[config.mk]
export PLATFORM = ihp-sg13g2
export DESIGN_NAME = vga_timing_decoder
export DESIGN_NICKNAME = d
export VERILOG_FILES = /design/src/rtl/vga_pkg.sv /design/src/rtl/vga_sync_edge.sv /design/src/rtl/vga_timing_decoder.sv
export SDC_FILE = /design/constraint.sdc
export NUM_CORES = 1
export LEC_CHECK = 0
export BUFFER_PORTS_ARGS = -buffer_cell sg13g2_buf_2
export CAP_MARGIN = 20
export CORE_AREA = 20 20 170 173
export DETAILED_ROUTE_END_ITERATION = 8
export DIE_AREA = 0 0 190 193
export GPL_TIMING_DRIVEN = 0
export SYNTH_ARGS = -nofsm -noshare
export SYNTH_HDL_FRONTEND = slang
export SYNTH_SLANG_ARGS = --single-unit
[constraint.sdc]
create_clock -name i_clk -period 1.4 [get_ports i_clk]
set_input_delay 0.21 -clock i_clk [delete_from_list [all_inputs] [get_ports i_clk]]
set_output_delay 0.21 -clock i_clk [all_outputs]
set_load 0.02 [all_outputs]
[src/rtl/vga_pkg.sv]
// vga_pkg: shared 640x480@60 timing constants, lock FSM states, helpers.
// Used by vga_driver and vga_timing_decoder.
package vga_pkg;

   localparam int H_DISP  = 640;
   localparam int H_FP    = 16;
   localparam int H_PULSE = 96;
   localparam int H_BP    = 48;
   localparam int H_TOTAL = H_DISP + H_FP + H_PULSE + H_BP;

   localparam int V_DISP  = 480;
   localparam int V_FP    = 10;
   localparam int V_PULSE = 2;
   localparam int V_BP    = 33;
   localparam int V_TOTAL = V_DISP + V_FP + V_PULSE + V_BP;

   typedef enum logic [1:0] {
      SEARCH  = 2'd0,
      ACQUIRE = 2'd1,
      LOCKED  = 2'd2
   } lock_state_t;

   function automatic logic [9:0] sat_inc10(input logic [9:0] v);
      return (&v) ? v : v + 10'd1;
   endfunction

endpackage

[src/rtl/vga_sync_edge.sv]
// vga_sync_edge: registers one sync input, normalises polarity, flags lead edge.
// Ports: clk, rst_n, sync (raw) -> lead (one-cycle pulse on active edge).
module vga_sync_edge #(
   parameter bit POL = 1'b0
) (
   input  logic clk,
   input  logic rst_n,
   input  logic sync,
   output logic lead
);

   logic act_q;
   logic act_d;

   always_ff @(posedge clk or negedge rst_n) begin
      if (!rst_n) begin
         act_q <= 1'b0;
         act_d <= 1'b0;
      end else begin
         act_q <= (sync == POL);
         act_d <= act_q;
      end
   end

   assign lead = act_q & ~act_d;

endmodule

[src/rtl/vga_timing_decoder.sv]
// vga_timing_decoder: recovers x/y from hsync/vsync/video, measures periods, locks.
// Ports: i_clk/i_rstn, i_hsync/i_vsync/i_video in; o_x/o_y/o_de/starts, totals, lock, err.
module vga_timing_decoder #(
   parameter int H_DISP      = vga_pkg::H_DISP,
   parameter int H_TOTAL     = vga_pkg::H_TOTAL,
   parameter int V_DISP      = vga_pkg::V_DISP,
   parameter int V_TOTAL     = vga_pkg::V_TOTAL,
   parameter bit HS_POL      = 1'b0,
   parameter bit VS_POL      = 1'b0,
   parameter int LOCK_FRAMES = 2,
   parameter int CNT_W       = 11
) (
   input  logic             i_clk,
   input  logic             i_rstn,
   input  logic             i_hsync,
   input  logic             i_vsync,
   input  logic             i_video,
   output logic [9:0]       o_x,
   output logic [9:0]       o_y,
   output logic             o_de,
   output logic             o_line_start,
   output logic             o_frame_start,
   output logic [CNT_W-1:0] o_h_total,
   output logic [CNT_W-1:0] o_v_total,
   output logic             o_locked,
   output logic             o_err
);

   import vga_pkg::*;

   localparam logic [CNT_W-1:0] CNT_MAX = '1;

   logic             hs_lead;
   logic             vs_lead;
   logic             vid_q;
   logic             de_q;
   logic             de_rise;
   logic             de_fall;
   logic [9:0]       x_cnt;
   logic [9:0]       y_cnt;
   logic [9:0]       de_len;
   logic [CNT_W-1:0] h_per;
   logic [CNT_W-1:0] h_cap;
   logic [CNT_W-1:0] ln_cnt;
   logic             h_sat;
   logic             sat_evt;
   logic             h_bad;
   logic             x_bad;
   logic             v_bad;
   logic             y_bad;
   logic             line_bad;
   logic             frame_ok;

   lock_state_t      state;
   lock_state_t      state_nx;
   logic [7:0]       good;
   logic [7:0]       good_nx;
   logic             err_nx;

   vga_sync_edge #(.POL(HS_POL)) u_hs (
      .clk   (i_clk),
      .rst_n (i_rstn),
      .sync  (i_hsync),
      .lead  (hs_lead)
   );

   vga_sync_edge #(.POL(VS_POL)) u_vs (
      .clk   (i_clk),
      .rst_n (i_rstn),
      .sync  (i_vsync),
      .lead  (vs_lead)
   );

   assign de_rise = vid_q & ~de_q;
   assign de_fall = ~vid_q & de_q;
   assign h_sat   = (h_per == CNT_MAX);
   assign h_cap   = h_sat ? CNT_MAX : h_per + CNT_W'(1);
   assign sat_evt = h_sat & ~hs_lead;
   assign h_bad   = hs_lead & (h_cap != CNT_W'(H_TOTAL));
   assign x_bad   = de_fall & (x_cnt != 10'(H_DISP));
   assign v_bad   = vs_lead & (ln_cnt != CNT_W'(V_TOTAL));
   assign y_bad   = (y_cnt > 10'(V_DISP));

   // The hsync edge coinciding with vsync closes the last line of the frame.
   assign frame_ok = (ln_cnt == CNT_W'(V_TOTAL)) & ~line_bad & ~h_bad
                   & (de_len == 10'(H_DISP));

   assign o_de     = de_q;
   assign o_locked = (state == LOCKED);

   always_ff @(posedge i_clk or negedge i_rstn) begin
      if (!i_rstn) begin
         vid_q         <= 1'b0;
         de_q          <= 1'b0;
         x_cnt         <= '0;
         y_cnt         <= '0;
         de_len        <= '0;
         h_per         <= '0;
         ln_cnt        <= '0;
         line_bad      <= 1'b0;
         o_x           <= '0;
         o_y           <= '0;
         o_line_start  <= 1'b0;
         o_frame_start <= 1'b0;
         o_h_total     <= '0;
         o_v_total     <= '0;
         o_err         <= 1'b0;
      end else begin
         vid_q <= i_video;
         de_q  <= vid_q;

         x_cnt <= vid_q ? sat_inc10(x_cnt) : 10'd0;
         if (de_fall) de_len <= x_cnt;

         if (vs_lead)      y_cnt <= '0;
         else if (de_fall) y_cnt <= sat_inc10(y_cnt);

         if (hs_lead) begin
            o_h_total <= h_cap;
            h_per     <= '0;
         end else if (!h_sat) begin
            h_per <= h_per + CNT_W'(1);
         end

         if (vs_lead) begin
            o_v_total <= ln_cnt;
            ln_cnt    <= hs_lead ? CNT_W'(1) : '0;
         end else if (hs_lead && ln_cnt != CNT_MAX) begin
            ln_cnt <= ln_cnt + CNT_W'(1);
         end

         if (vs_lead)    line_bad <= 1'b0;
         else if (h_bad) line_bad <= 1'b1;

         o_x           <= vid_q ? x_cnt : 10'd0;
         o_y           <= y_cnt;
         o_line_start  <= de_rise;
         o_frame_start <= de_rise & (y_cnt == 10'd0);
         o_err         <= err_nx;
      end
   end

   always_ff @(posedge i_clk or negedge i_rstn) begin
      if (!i_rstn) begin
         state <= SEARCH;
         good  <= '0;
      end else begin
         state <= state_nx;
         good  <= good_nx;
      end
   end

   always_comb begin
      state_nx = state;
      good_nx  = good;
      err_nx   = 1'b0;
      unique case (state)
         SEARCH: begin
            // First capture after search is partial, so only arm here.
            if (vs_lead) begin
               state_nx = ACQUIRE;
               good_nx  = '0;
            end
         end
         ACQUIRE: begin
            if (sat_evt) begin
               state_nx = SEARCH;
               good_nx  = '0;
            end else if (vs_lead) begin
               if (frame_ok) begin
                  good_nx = good + 8'd1;
                  if (good_nx >= 8'(LOCK_FRAMES)) state_nx = LOCKED;
               end else begin
                  good_nx = '0;
               end
            end
         end
         LOCKED: begin
            if (h_bad | x_bad | v_bad | y_bad | sat_evt) begin
               err_nx   = 1'b1;
               state_nx = SEARCH;
               good_nx  = '0;
            end
         end
         default: begin
            state_nx = SEARCH;
            good_nx  = '0;
         end
      endcase
   end

endmodule

==> metrics.csv, run 1 <==
stage,metric,value,unit
worst_setup_path,Crit Path Category,reg -> reg,
die,Die Area,0.0367,mm²
timing,Slew Limit Fails,0,
timing,hold slack,178,ps
global_route,vias in the first global route,3794,
detailed_routing,DR pass1 iterations,5,
clock_tree,Clock transition at path regs,20,ps
die,starting density of the core,0.401,
clock_tree,CTS Buf Count,49,
final_layout,share of cells above drive strength 1,0.231,
clock_tree,Root Buffer,buf_8,
logic_synthesis,Yosys top cell area share,0.630,
detailed_routing,remaining routing DRC violations,0,
logic_synthesis,post-synthesis xor/xnor area fraction,0.0361,
logic_synthesis,#FFs+latches synth,114,
logic_synthesis,compound-cell area share of the yosys netlist,0.0563,
final_layout,antenna fix cells,0,
job,max-cap viol count,0,
power,net load switching power,1.65,mW
clock_tree,clock sinks,114,
timing,worst slew pin tran,251,ps
worst_setup_path,CP startpoint,h_per[2],
worst_setup_path,CP Launch Type,register,
die,core area,0.0221,mm²
timing,"Worst Setup Slack, final",-95.1,ps
power,clock share of power,0.475,
detailed_routing,Routed wire per std cell,27.1,µm
worst_setup_path,FF-to-FF End,good[3],
global_route,global-route wire length before repair,25.5,mm
detailed_routing,Routed WL,16.5,mm
logic_synthesis,"count leader, synth",dfrbpq_1,
detailed_routing,Initial DRC Count,255,
worst_setup_path,Worst Setup EP,good[3],
logic_synthesis,largest family of logic cells by synthesized area,simple AND/OR/NAND/NOR gates,
clock_tree,CTS tree,done,
die,Boundary Pins,52,
final_layout,final core area utilization,0.524,
power,Int Power,8.27,mW
timing,clk_skew,21.0,ps
logic_synthesis,sequential area share after synthesis,0.630,
clock_tree,Clock Latency Late Sink,370,ps
power,power per cell area,858,mW/mm²
die,tap cells,0,
global_route,gr usage total,0.0612,
timing,normalized max-slew margin,0.900,
logic_synthesis,Post-Syn Area,0.00886,mm²
logic_synthesis,Synth cell types,31,
logic_synthesis,top area cells in the synthesized netlist,"dfrbpq_1 (63%), mux2_1 (5.3%), nor2_1 (3.3%)",
power,Leakage,749,nW
min_path,Min-Delay Path Class,in -> async,
power,total power,9.93,mW
logic_synthesis,YS warnings,1,
placement,detailed placement HPWL,11.1,mm
placement,Area after DPL,0.00955,mm²
worst_setup_path,reg-to-reg startpoint,h_per[2],
timing,Final Cycle Share,1.07,
global_route,pin count of the biggest net entering global routing,17,
timing,min Tclk post-route,1500,ps
global_route,initial antenna violation count,0,
worst_setup_path,CP Capture Type,register,
final_layout,post-layout instance area,0.0116,mm²
power,Sw Ratio,0.166,
global_route,GRT overflow,0,
power,Peak VDD IR,0.00981,V
run_status,status,"finished, violations left",
die,Die W,190,µm
timing,pins over their fanout limit,1,
die,die height,193,µm
run_status,failing checks,"fanout limit, setup timing",
timing,RSZ-0062 raised after global routing,yes,
timing,Setup Viol. Count Final,9,
power,share of power burned in registers,0.477,
worst_setup_path,crit path max fanout,6,
logic_synthesis,"Top FF cell, synth",dfrbpq_1,
final_layout,fillers,1170,
timing,Highest Clock Rate,0.669,GHz
logic_synthesis,mux contribution to synthesized area,0.0533,
die,Std-Cell Rows,39,
worst_setup_path,"Data arrival, critical path",1750,ps
detailed_routing,DR vias,3728,
logic_synthesis,Syn Area/Cell,20.5,µm²
logic_synthesis,leading area contributor after synthesis,dfrbpq_1,
worst_setup_path,R2R depth,10,
logic_synthesis,synth cell count leaders,"dfrbpq_1 (114), nor2_1 (40), and2_1 (30)",
worst_setup_path,worst endpoint required time,1650,ps
detailed_routing,Avg Vias per Cell,6.11,
placement,Placer Congestion,0.492,
logic_synthesis,Post-Syn Instances,432,
worst_setup_path,r2r setup slk,-100,ps
clock_tree,H-Tree Depth,5,
clock_tree,CTS max path bufs,3,
final_layout,synth-to-layout area growth,30.6,%
placement,Port Buffers,51,
logic_synthesis,post-synth net total,437,
logic_synthesis,post-synthesis simple-gate area fraction,0.204,
timing,"Hold Vio Cnt, Final",0,
detailed_routing,DRT antenna net count,0,
final_layout,Final nets,603,
power,Gate power share,0.048,
sequential cells by signal, summed over array words and instances (netlist names):
signal         count
state              2
line_bad           1
o_frame_start      1
y_cnt             10
o_line_start       1
o_x               10
o_err              1
u_hs.act_d         1
x_cnt             10
o_y               10
de_len            10
u_vs.act_q         1
vid_q              1
ln_cnt            11
o_de               1
o_v_total         11
h_per             11
u_vs.act_d         1
o_h_total         11
good               8
u_hs.act_q         1
cells in the final DEF (no fill, tap or decap), drive strengths merged, types with 13 or more instances in the layout:
cell / Yosys / routed
mux2: 26 / 26
inv: 16 / 30
nor4: 13 / 13
xor2: 13 / 13
buf: 12 / 173
nand4: 13 / 13
a21oi: 19 / 19
nor2: 40 / 40
nand3: 22 / 22
and2: 30 / 30
nand2: 24 / 24
o21ai: 17 / 17
dfrbpq: 114 / 114
power groups by stage:
stage               sequential (mW)  clock, mW  combinational [mW]
global route                   4.75       4.94               0.520
detailed placement             4.77          0               0.432
floorplan                      4.81          0               0.189
CTS                            4.74       4.76               0.458
global placement               4.78          0               0.395
finish                         4.74       4.72               0.472
final cells by class:
class | count | area, µm² | area share
sequential | 114 | 5600 | 0.484
multi-input combinational | 290 | 3200 | 0.277
clock buffer | 49 | 1500 | 0.130
timing repair buffer | 118 | 1040 | 0.0896
inverter | 16 | 87.1 | 0.00753
clock inverter | 14 | 76.2 | 0.00659
buffer | 9 | 65.3 | 0.00565
critical path: stages, from the launching register on:
cell and delay [ps]:
dfrbpq_1 190, and4_2 210, nand4_1 100, buf_2 110
buf_1 70, a221oi_1 180, nand4_1 150, buf_4 130
buf_1 70, or2_2 120, nand4_1 40
logic make-up (layout without fill, tap and decap cells):
logic type                Yosys count  in the layout
buffers and inverters              28            206
DFF                               114            114
AOI/OAI and AO/OA                  50             50
xor gates and xnor gates           22             22
and+or+nand+nor                   192            192
muxes                              26             26
through the flow:
step                      TNS [ps]  instances  worst slack (ps)
after CTS                        0        597             0.730
after floorplan                  0        432              54.4
after detailed placement     -2540        514              -315
final                         -518        610             -95.1
after global routing         -1900        610              -225
after global placement      -48330        483              -448
per-layer routing:
metal / up-vias / GRT usage / wire [µm]
Metal1: 1956 / - / -
Metal2: 1699 / 0.161 / 9320
Metal3: 73 / 0.0925 / 6830
Metal4: 0 / 0 / 383
Metal5: - / 0 / 0
worst min-delay path by stage:
stage / slack [ps] / startpoint / endpoint
3_3_place_gp: 200 / vid_q / o_de
5_1_grt: 200 / i_rstn / o_h_total[7]
6_report: 180 / i_rstn / good[6]
3_5_place_dp: 190 / vid_q / o_de
2_1_floorplan: 190 / vid_q / o_de
4_1_cts: 200 / i_rstn / good[6]
timing repair:
| item | in CTS | in global routing |
|---|---|---|
| endpoints found under the hold margin | 3 | 0 |
| setup endpoints to repair | 15 | 38 |
| hold buffers | 3 | 0 |
| setup buffers | 18 | 21 |
| resized for setup | 19 | 18 |
| pin swaps | 11 | 10 |
Note: power is estimated with default switching activity, not from simulation.
==> run 2, diff against run 1 <==
--- a/config.mk
+++ b/config.mk
@@ -7,10 +7,13 @@
 export LEC_CHECK = 0
 export BUFFER_PORTS_ARGS = -buffer_cell sg13g2_buf_2
 export CAP_MARGIN = 20
+export CELL_PAD_IN_SITES_DETAIL_PLACEMENT = 0
+export CELL_PAD_IN_SITES_GLOBAL_PLACEMENT = 1
 export CORE_AREA = 20 20 170 173
 export DETAILED_ROUTE_END_ITERATION = 8
 export DIE_AREA = 0 0 190 193
 export GPL_TIMING_DRIVEN = 0
+export PLACE_DENSITY_LB_ADDON = 0.1
 export SYNTH_ARGS = -nofsm -noshare
 export SYNTH_HDL_FRONTEND = slang
 export SYNTH_SLANG_ARGS = --single-unit
==> metrics.csv, run 2 (same netlist as run 1, synthesis figures left out) <==
stage,metric,value,unit,change
timing,clk_skew,16.3,ps,-4.73 ps
global_route,pin count of the biggest net entering global routing,17,,unchanged
detailed_routing,DR pass1 iterations,4,,-1
timing,worst slew pin tran,232,ps,-18.9 ps
placement,dpl cells,515,,+0.19%
die,tap cells,0,,unchanged
timing,pins over their fanout limit,1,,unchanged
clock_tree,clock sinks,114,,unchanged
timing,min Tclk post-route,1400,ps,-95.6 ps
timing,Setup TNS,0,ps,+518 ps
min_path,Min-Delay Path Class,in -> async,,
timing,Final Cycle Share,1.00,,-0.0683
timing,normalized max-slew margin,0.907,,+0.00752
timing,"Hold Vio Cnt, Final",0,,unchanged
detailed_routing,DR vias,3593,,-3.6%
power,power per cell area,860,mW/mm²,+0.25%
die,Die W,190,µm,unchanged
detailed_routing,Routed WL,16.0,mm,-3.3%
placement,detailed placement HPWL,11.0,mm,-1.1%
placement,Placer Congestion,0.490,,-0.51%
clock_tree,Clock Latency Late Sink,370,ps,about the same
final_layout,area taken by flip-flops and latches,0.00560,mm²,about the same
global_route,global-route wire length before repair,25.2,mm,-1.0%
final_layout,antenna fix cells,0,,unchanged
final_layout,"commonest cells after routing, fill and taps aside","dfrbpq_1 (106), buf_1 (64), buf_2 (55)",,
timing,Highest Clock Rate,0.715,GHz,+6.8%
detailed_routing,Routed wire per std cell,26.2,µm,-3.3%
job,max-cap viol count,0,,unchanged
die,starting density of the core,0.401,,unchanged
global_route,gr usage total,0.0609,,-0.000268
clock_tree,Clock transition at path regs,20,ps,about the same
die,die height,193,µm,unchanged
detailed_routing,remaining routing DRC violations,0,,unchanged
worst_setup_path,Crit Path Category,reg -> reg,,
die,core area,0.0221,mm²,unchanged
clock_tree,CTS max path bufs,3,,unchanged
detailed_routing,Avg Vias per Cell,5.89,,-3.6%
timing,hold slack,184,ps,+5.80 ps
final_layout,fin cells,610,,unchanged
global_route,GRT overflow,0,,unchanged
worst_setup_path,CP Capture Type,register,,
clock_tree,CTS Buf Count,49,,unchanged
timing,RSZ-0062 raised after global routing,yes,,
die,Std-Cell Rows,39,,unchanged
worst_setup_path,worst endpoint required time,1650,ps,about the same
detailed_routing,Initial DRC Count,185,,-27%
placement,Port Buffers,51,,unchanged
global_route,initial antenna violation count,0,,unchanged
timing,Setup Viol. Count Final,0,,-9
timing,Slew Limit Fails,0,,unchanged
die,Die Area,0.0367,mm²,unchanged
final_layout,final core area utilization,0.523,,-0.00140
worst_setup_path,"Data arrival, critical path",1650,ps,-100 ps
run_status,failing checks,fanout limit,,
worst_setup_path,crit path max fanout,6,,unchanged
final_layout,multi-input logic area,0.00318,mm²,-0.68%
final_layout,Final nets,603,,unchanged
final_layout,synth-to-layout area growth,30.3,%,
clock_tree,Root Buffer,buf_8,,
die,Boundary Pins,52,,unchanged
power,Peak VDD IR,0.00843,V,-14%
global_route,vias in the first global route,3760,,-0.90%
worst_setup_path,CP Launch Type,register,,
run_status,status,"finished, violations left",,
final_layout,"most common cell after layout, fill and taps aside",dfrbpq_1,,
clock_tree,CTS tree,done,,
final_layout,fillers,1223,,+4.5%
clock_tree,H-Tree Depth,5,,unchanged
power,Leakage,741,nW,-1.0%
final_layout,share of cells above drive strength 1,0.225,,-0.00656
detailed_routing,DRT antenna net count,0,,unchanged
==> run 2: changes by cell type in the layout (fill, tap and decap cells not counted), moves of 2 or more <==
cell	before	now
buf_4	2	4
nor4_2	7	5
buf_2	58	55
nor4_1	6	8
buf_1	62	64
==> run 2: worst paths after layout <==
| check | startpoint | endpoint | slack (ps) | cells past startpoint |
|---|---|---|---|---|
| min in group i_clk | vid_q | o_de | 200 | 0 |
| max | h_per[5] | good[5] | 0.5 | 9 |
| max in group asynchronous | i_rstn | ln_cnt[10] | 640 | 4 |
| min | i_rstn | good[6] | 180 | 2 |
| min reg2reg | vid_q | o_de | 200 | 0 |
| max reg2reg | h_per[5] | good[5] | 0.5 | 9 |
==> run 2: per-layer routing <==
metal	wire, µm	global-route usage	vias to the layer above	part of all wire
Metal1	-	-	1951	-
Metal2	9050	0.159	1600	0.57
Metal3	6680	0.0930	42	0.42
Metal4	262	0	0	0.016
Metal5	0	0	-	0
==> run 2: timing repair <==
item	CTS	global route
resized for setup	20	11
endpoints found under the setup margin	18	33
hold buffers	3	0
setup buffers	14	17
pin swaps	14	10
hold endpoints to repair	3	0
==> run 2: critical path, cell delays in order, from the launching register on <==
cell and delay, ps:
dfrbpq_2 200, nor4_2 160, nand4_1 150, buf_2 120, a221oi_1 170, nand4_1 150
buf_4 120, buf_1 70, nand3_1 40, a21o_1 100
==> run 2: cell type report <==
type,instances,area share
sequential,114,0.485
multi-input combinational,290,0.275
clock buffer,49,0.130
timing repair buffer,117,0.0884
inverter,16,0.00755
clock inverter,14,0.00660
buffer,10,0.00645
==> run 2: power by group <==
| group | internal, mW | total, mW | switching [mW] |
|---|---|---|---|
| combinational | 0.210 | 0.474 | 0.264 |
| clock | 3.41 | 4.71 | 1.30 |
| sequential | 4.66 | 4.74 | 0.0811 |
==> run 2: stage by stage <==
| step | instance area [µm²] | power, mW | setup slack, ps |
|---|---|---|---|
| 6_report | 11500 | 9.92 | 0.492 |
| 5_1_grt | 11500 | 10.3 | -134 |
| 4_1_cts | 11400 | 9.98 | 0.483 |
| 3_5_place_dp | 9550 | 5.20 | -352 |
| 3_3_place_gp | 9320 | 5.19 | -506 |
| 2_1_floorplan | 8860 | 5.00 | 54.4 |
==> run 3, diff against run 2 <==
--- a/config.mk
+++ b/config.mk
@@ -9,11 +9,12 @@
 export CAP_MARGIN = 20
 export CELL_PAD_IN_SITES_DETAIL_PLACEMENT = 0
 export CELL_PAD_IN_SITES_GLOBAL_PLACEMENT = 1
-export CORE_AREA = 20 20 170 173
+export CORE_AREA = 20 20 171 174
 export DETAILED_ROUTE_END_ITERATION = 8
-export DIE_AREA = 0 0 190 193
+export DIE_AREA = 0 0 191 194
 export GPL_TIMING_DRIVEN = 0
 export PLACE_DENSITY_LB_ADDON = 0.1
 export SYNTH_ARGS = -nofsm -noshare
 export SYNTH_HDL_FRONTEND = slang
+export SYNTH_HIERARCHICAL = 1
 export SYNTH_SLANG_ARGS = --single-unit
==> metrics.csv, run 3 <==
stage,metric,value,unit,change
final_layout,final core area utilization,0.514,,-0.00835
timing,min Tclk post-route,1380,ps,-15.8 ps
logic_synthesis,sequential area share after synthesis,0.628,,-0.00207
worst_setup_path,worst endpoint required time,1640,ps,about the same
die,Std-Cell Rows,40,,+2.6%
die,Boundary Pins,52,,unchanged
detailed_routing,DR pass1 iterations,4,,unchanged
clock_tree,Clock transition at path regs,20,ps,about the same
final_layout,"most common cell after layout, fill and taps aside",dfrbpq_1,,
detailed_routing,DR vias,3623,,+0.83%
detailed_routing,Metal4 wire length,354,µm,+35%
placement,DP Worst Slack,-320,ps,+32.4 ps
die,core area,0.0228,mm²,+3.2%
logic_synthesis,Post-Syn Instances,436,,+0.93%
final_layout,"commonest cells after routing, fill and taps aside","dfrbpq_1 (104), buf_1 (72), buf_2 (55)",,
final_layout,synth-to-layout area growth,31.9,%,
worst_setup_path,CP startpoint,ln_cnt[1],,
logic_synthesis,Syn Area/Cell,20.4,µm²,-0.59%
power,Peak VDD IR,0.00629,V,-25%
job,max-cap viol count,0,,unchanged
worst_setup_path,crit path max fanout,7,,+1
timing,Final Cycle Share,0.988,,-0.0113
worst_setup_path,CP top delay family,simple AND/OR/NAND/NOR gates,,
min_path,Min-Delay Path Class,in -> async,,
timing,Highest Clock Rate,0.723,GHz,+1.1%
final_layout,share of cells above drive strength 1,0.228,,+0.00334
worst_setup_path,CP max-delay cell,nor4_1,,
global_route,initial antenna violation count,0,,unchanged
worst_setup_path,Worst Path Buf+Inv,1,,-2
power,total power,9.89,mW,-0.35%
detailed_routing,Routed wire per std cell,26.0,µm,-0.65%
detailed_routing,wl on Metal2,9.12,mm,+0.68%
worst_setup_path,CP Launch Type,register,,
global_route,gr usage total,0.0606,,-0.000277
power,Sw Ratio,0.166,,+0.000773
timing,clk_skew,6.48,ps,-9.83 ps
logic_synthesis,Post-Syn Area,0.00889,mm²,+0.33%
power,Leakage,771,nW,+4.0%
timing,hold slack,181,ps,-3.15 ps
placement,Placer Congestion,0.492,,+0.43%
power,net load switching power,1.65,mW,+0.11%
logic_synthesis,top area cells in the synthesized netlist,"dfrbpq_1 (63%), mux2_1 (5.3%), nor2_1 (3.7%)",,
global_route,GRT overflow,0,,unchanged
timing,Setup Viol. Count Final,0,,unchanged
clock_tree,H-Tree Depth,5,,unchanged
logic_synthesis,Yosys top cell area share,0.628,,-0.00207
detailed_routing,Routed WL,16.2,mm,+1.5%
power,power per cell area,844,mW/mm²,-1.9%
clock_tree,CTS Buf Count,49,,unchanged
detailed_routing,Avg Vias per Cell,5.82,,-1.3%
final_layout,Final nets,616,,+2.2%
logic_synthesis,post-synth net total,441,,+0.92%
power,Int Power,8.24,mW,-0.44%
logic_synthesis,synth cell count leaders,"dfrbpq_1 (114), nor2_1 (45), a21oi_1 (29), nand2_1 (29), mux2_1 (26)",,
worst_setup_path,reg-to-reg startpoint,ln_cnt[1],,
placement,detailed placement HPWL,11.1,mm,+1.7%
detailed_routing,DRT antenna net count,0,,unchanged
worst_setup_path,"Data arrival, critical path",1620,ps,-30 ps
run_status,failing checks,fanout limit,,
die,starting density of the core,0.390,,-0.0112
worst_setup_path,CP Cell Sequence,"buf_1, nand3_1, nor4_1, nor2_1, and4_1, xnor2_1, nor2_1",,
worst_setup_path,CP Capture Type,register,,
logic_synthesis,YS warnings,5,,+4
die,Die W,191,µm,+0.53%
detailed_routing,remaining routing DRC violations,0,,unchanged
clock_tree,CTS max path bufs,3,,unchanged
worst_setup_path,Crit Path Category,reg -> reg,,
run_status,status,"finished, violations left",,
timing,Slew Limit Fails,0,,unchanged
global_route,vias in the first global route,3757,,-0.080%
worst_setup_path,cell mode on critical path,nor2_1,,
final_layout,post-layout instance area,0.0117,mm²,+1.6%
power,share of power burned in registers,0.478,,about the same
placement,Area after DPL,0.00957,mm²,+0.15%
timing,"Hold Vio Cnt, Final",0,,unchanged
logic_synthesis,#FFs+latches synth,114,,unchanged
final_layout,antenna fix cells,0,,unchanged
timing,worst slew pin tran,302,ps,+69.6 ps
detailed_routing,routed wl Metal3,6.76,mm,+1.2%
final_layout,area taken by flip-flops and latches,0.00560,mm²,about the same
clock_tree,Root Buffer,buf_8,,
power,clock share of power,0.477,,+0.003
global_route,pin count of the biggest net entering global routing,17,,unchanged
clock_tree,CTS tree,done,,
timing,pins over their fanout limit,1,,unchanged
die,Die Area,0.0371,mm²,+1.0%
timing,RSZ-0062 raised after global routing,yes,,
timing,normalized max-slew margin,0.880,,-0.0278
power,Gate power share,0.045,,-0.003
worst_setup_path,Max stage delay on crit path,260,ps,+60 ps
final_layout,multi-input logic area,0.00321,mm²,+0.97%
detailed_routing,Initial DRC Count,148,,-20%
clock_tree,Clock Latency Late Sink,370,ps,about the same
final_layout,fillers,1302,,+6.5%
die,tap cells,0,,unchanged
logic_synthesis,"Top FF cell, synth",dfrbpq_1,,
timing,"Worst Setup Slack, final",16.3,ps,+15.8 ps
logic_synthesis,Synth cell types,30,,-3.2%
placement,Port Buffers,51,,unchanged
die,die height,194,µm,+0.52%
clock_tree,clock sinks,114,,unchanged
global_route,global-route wire length before repair,25.1,mm,-0.66%
logic_synthesis,leading area contributor after synthesis,dfrbpq_1,,
logic_synthesis,"count leader, synth",dfrbpq_1,,
## run 3: worst reg2reg max path, stage by stage, from the launching register on
cell and delay, ps:
dfrbpq_2 180, buf_1 130, nand3_1 190, nor4_1 260, nor2_1 200, and4_1 150, xnor2_1 90, nor2_1 50
## run 3: path summary, 6_finish.rpt
check | end | slack, ps | cells after the start
setup reg to reg | ln_cnt[5] | 20 | 7
max in group asynchronous | h_per[5] | 620 | 4
setup / recovery | ln_cnt[5] | 20 | 7
min in group i_clk | u_vs/act_d | 210 | 0
hold reg to reg | u_vs/act_d | 210 | 0
hold / removal | o_h_total[5] | 180 | 2
## run 3: power by group through the flow
| stage | clock, mW | sequential (mW) | combinational (mW) |
|---|---|---|---|
| 6_report | 4.72 | 4.73 | 0.444 |
| 5_1_grt | 4.97 | 4.74 | 0.492 |
| 4_1_cts | 4.78 | 4.73 | 0.427 |
| 3_5_place_dp | 0 | 4.76 | 0.407 |
| 3_3_place_gp | 0 | 4.76 | 0.382 |
| 2_1_floorplan | 0 | 4.78 | 0.177 |
## run 3: per-layer routing
layer / share of wire / global-route usage / up-vias
Metal4: 0.022 / 0 / 0
Metal3: 0.42 / 0.0908 / 37
Metal2: 0.56 / 0.161 / 1620
Metal1: - / - / 1966
Metal5: 0 / 0 / -
## run 3: cell families after synthesis
logic type             share of synthesized area
AO/OA/AOI/OAI                             0.0572
XOR/XNOR                                  0.0376
buffers and inverters                     0.0208
flip-flops                                 0.628
multiplexers                              0.0531
AND/OR/NAND/NOR                            0.203
## run 3: final cells by class
cell class                 instances  share of cell area
inverter                          14             0.00697
buffer                            12              0.0108
multi-input combinational        296               0.274
timing repair buffer             124              0.0955
clock inverter                    14             0.00650
sequential                       114               0.478
clock buffer                      49               0.128
## run 3: stage by stage
step,std cells,TNS [ps]
2_1_floorplan,436,0
6_report,623,0
3_3_place_gp,487,-56250
4_1_cts,600,0
3_5_place_dp,517,-3210
5_1_grt,623,-395
## run 3: repair_timing
action / 4_1_cts / 5_1_grt
hold buffers: 3 / 0
endpoints found under the setup margin: 16 / 22
hold endpoints to repair: 3 / 0
gates resized for setup: 10 / 27
pin swaps: 10 / 13
setup buffers: 17 / 23
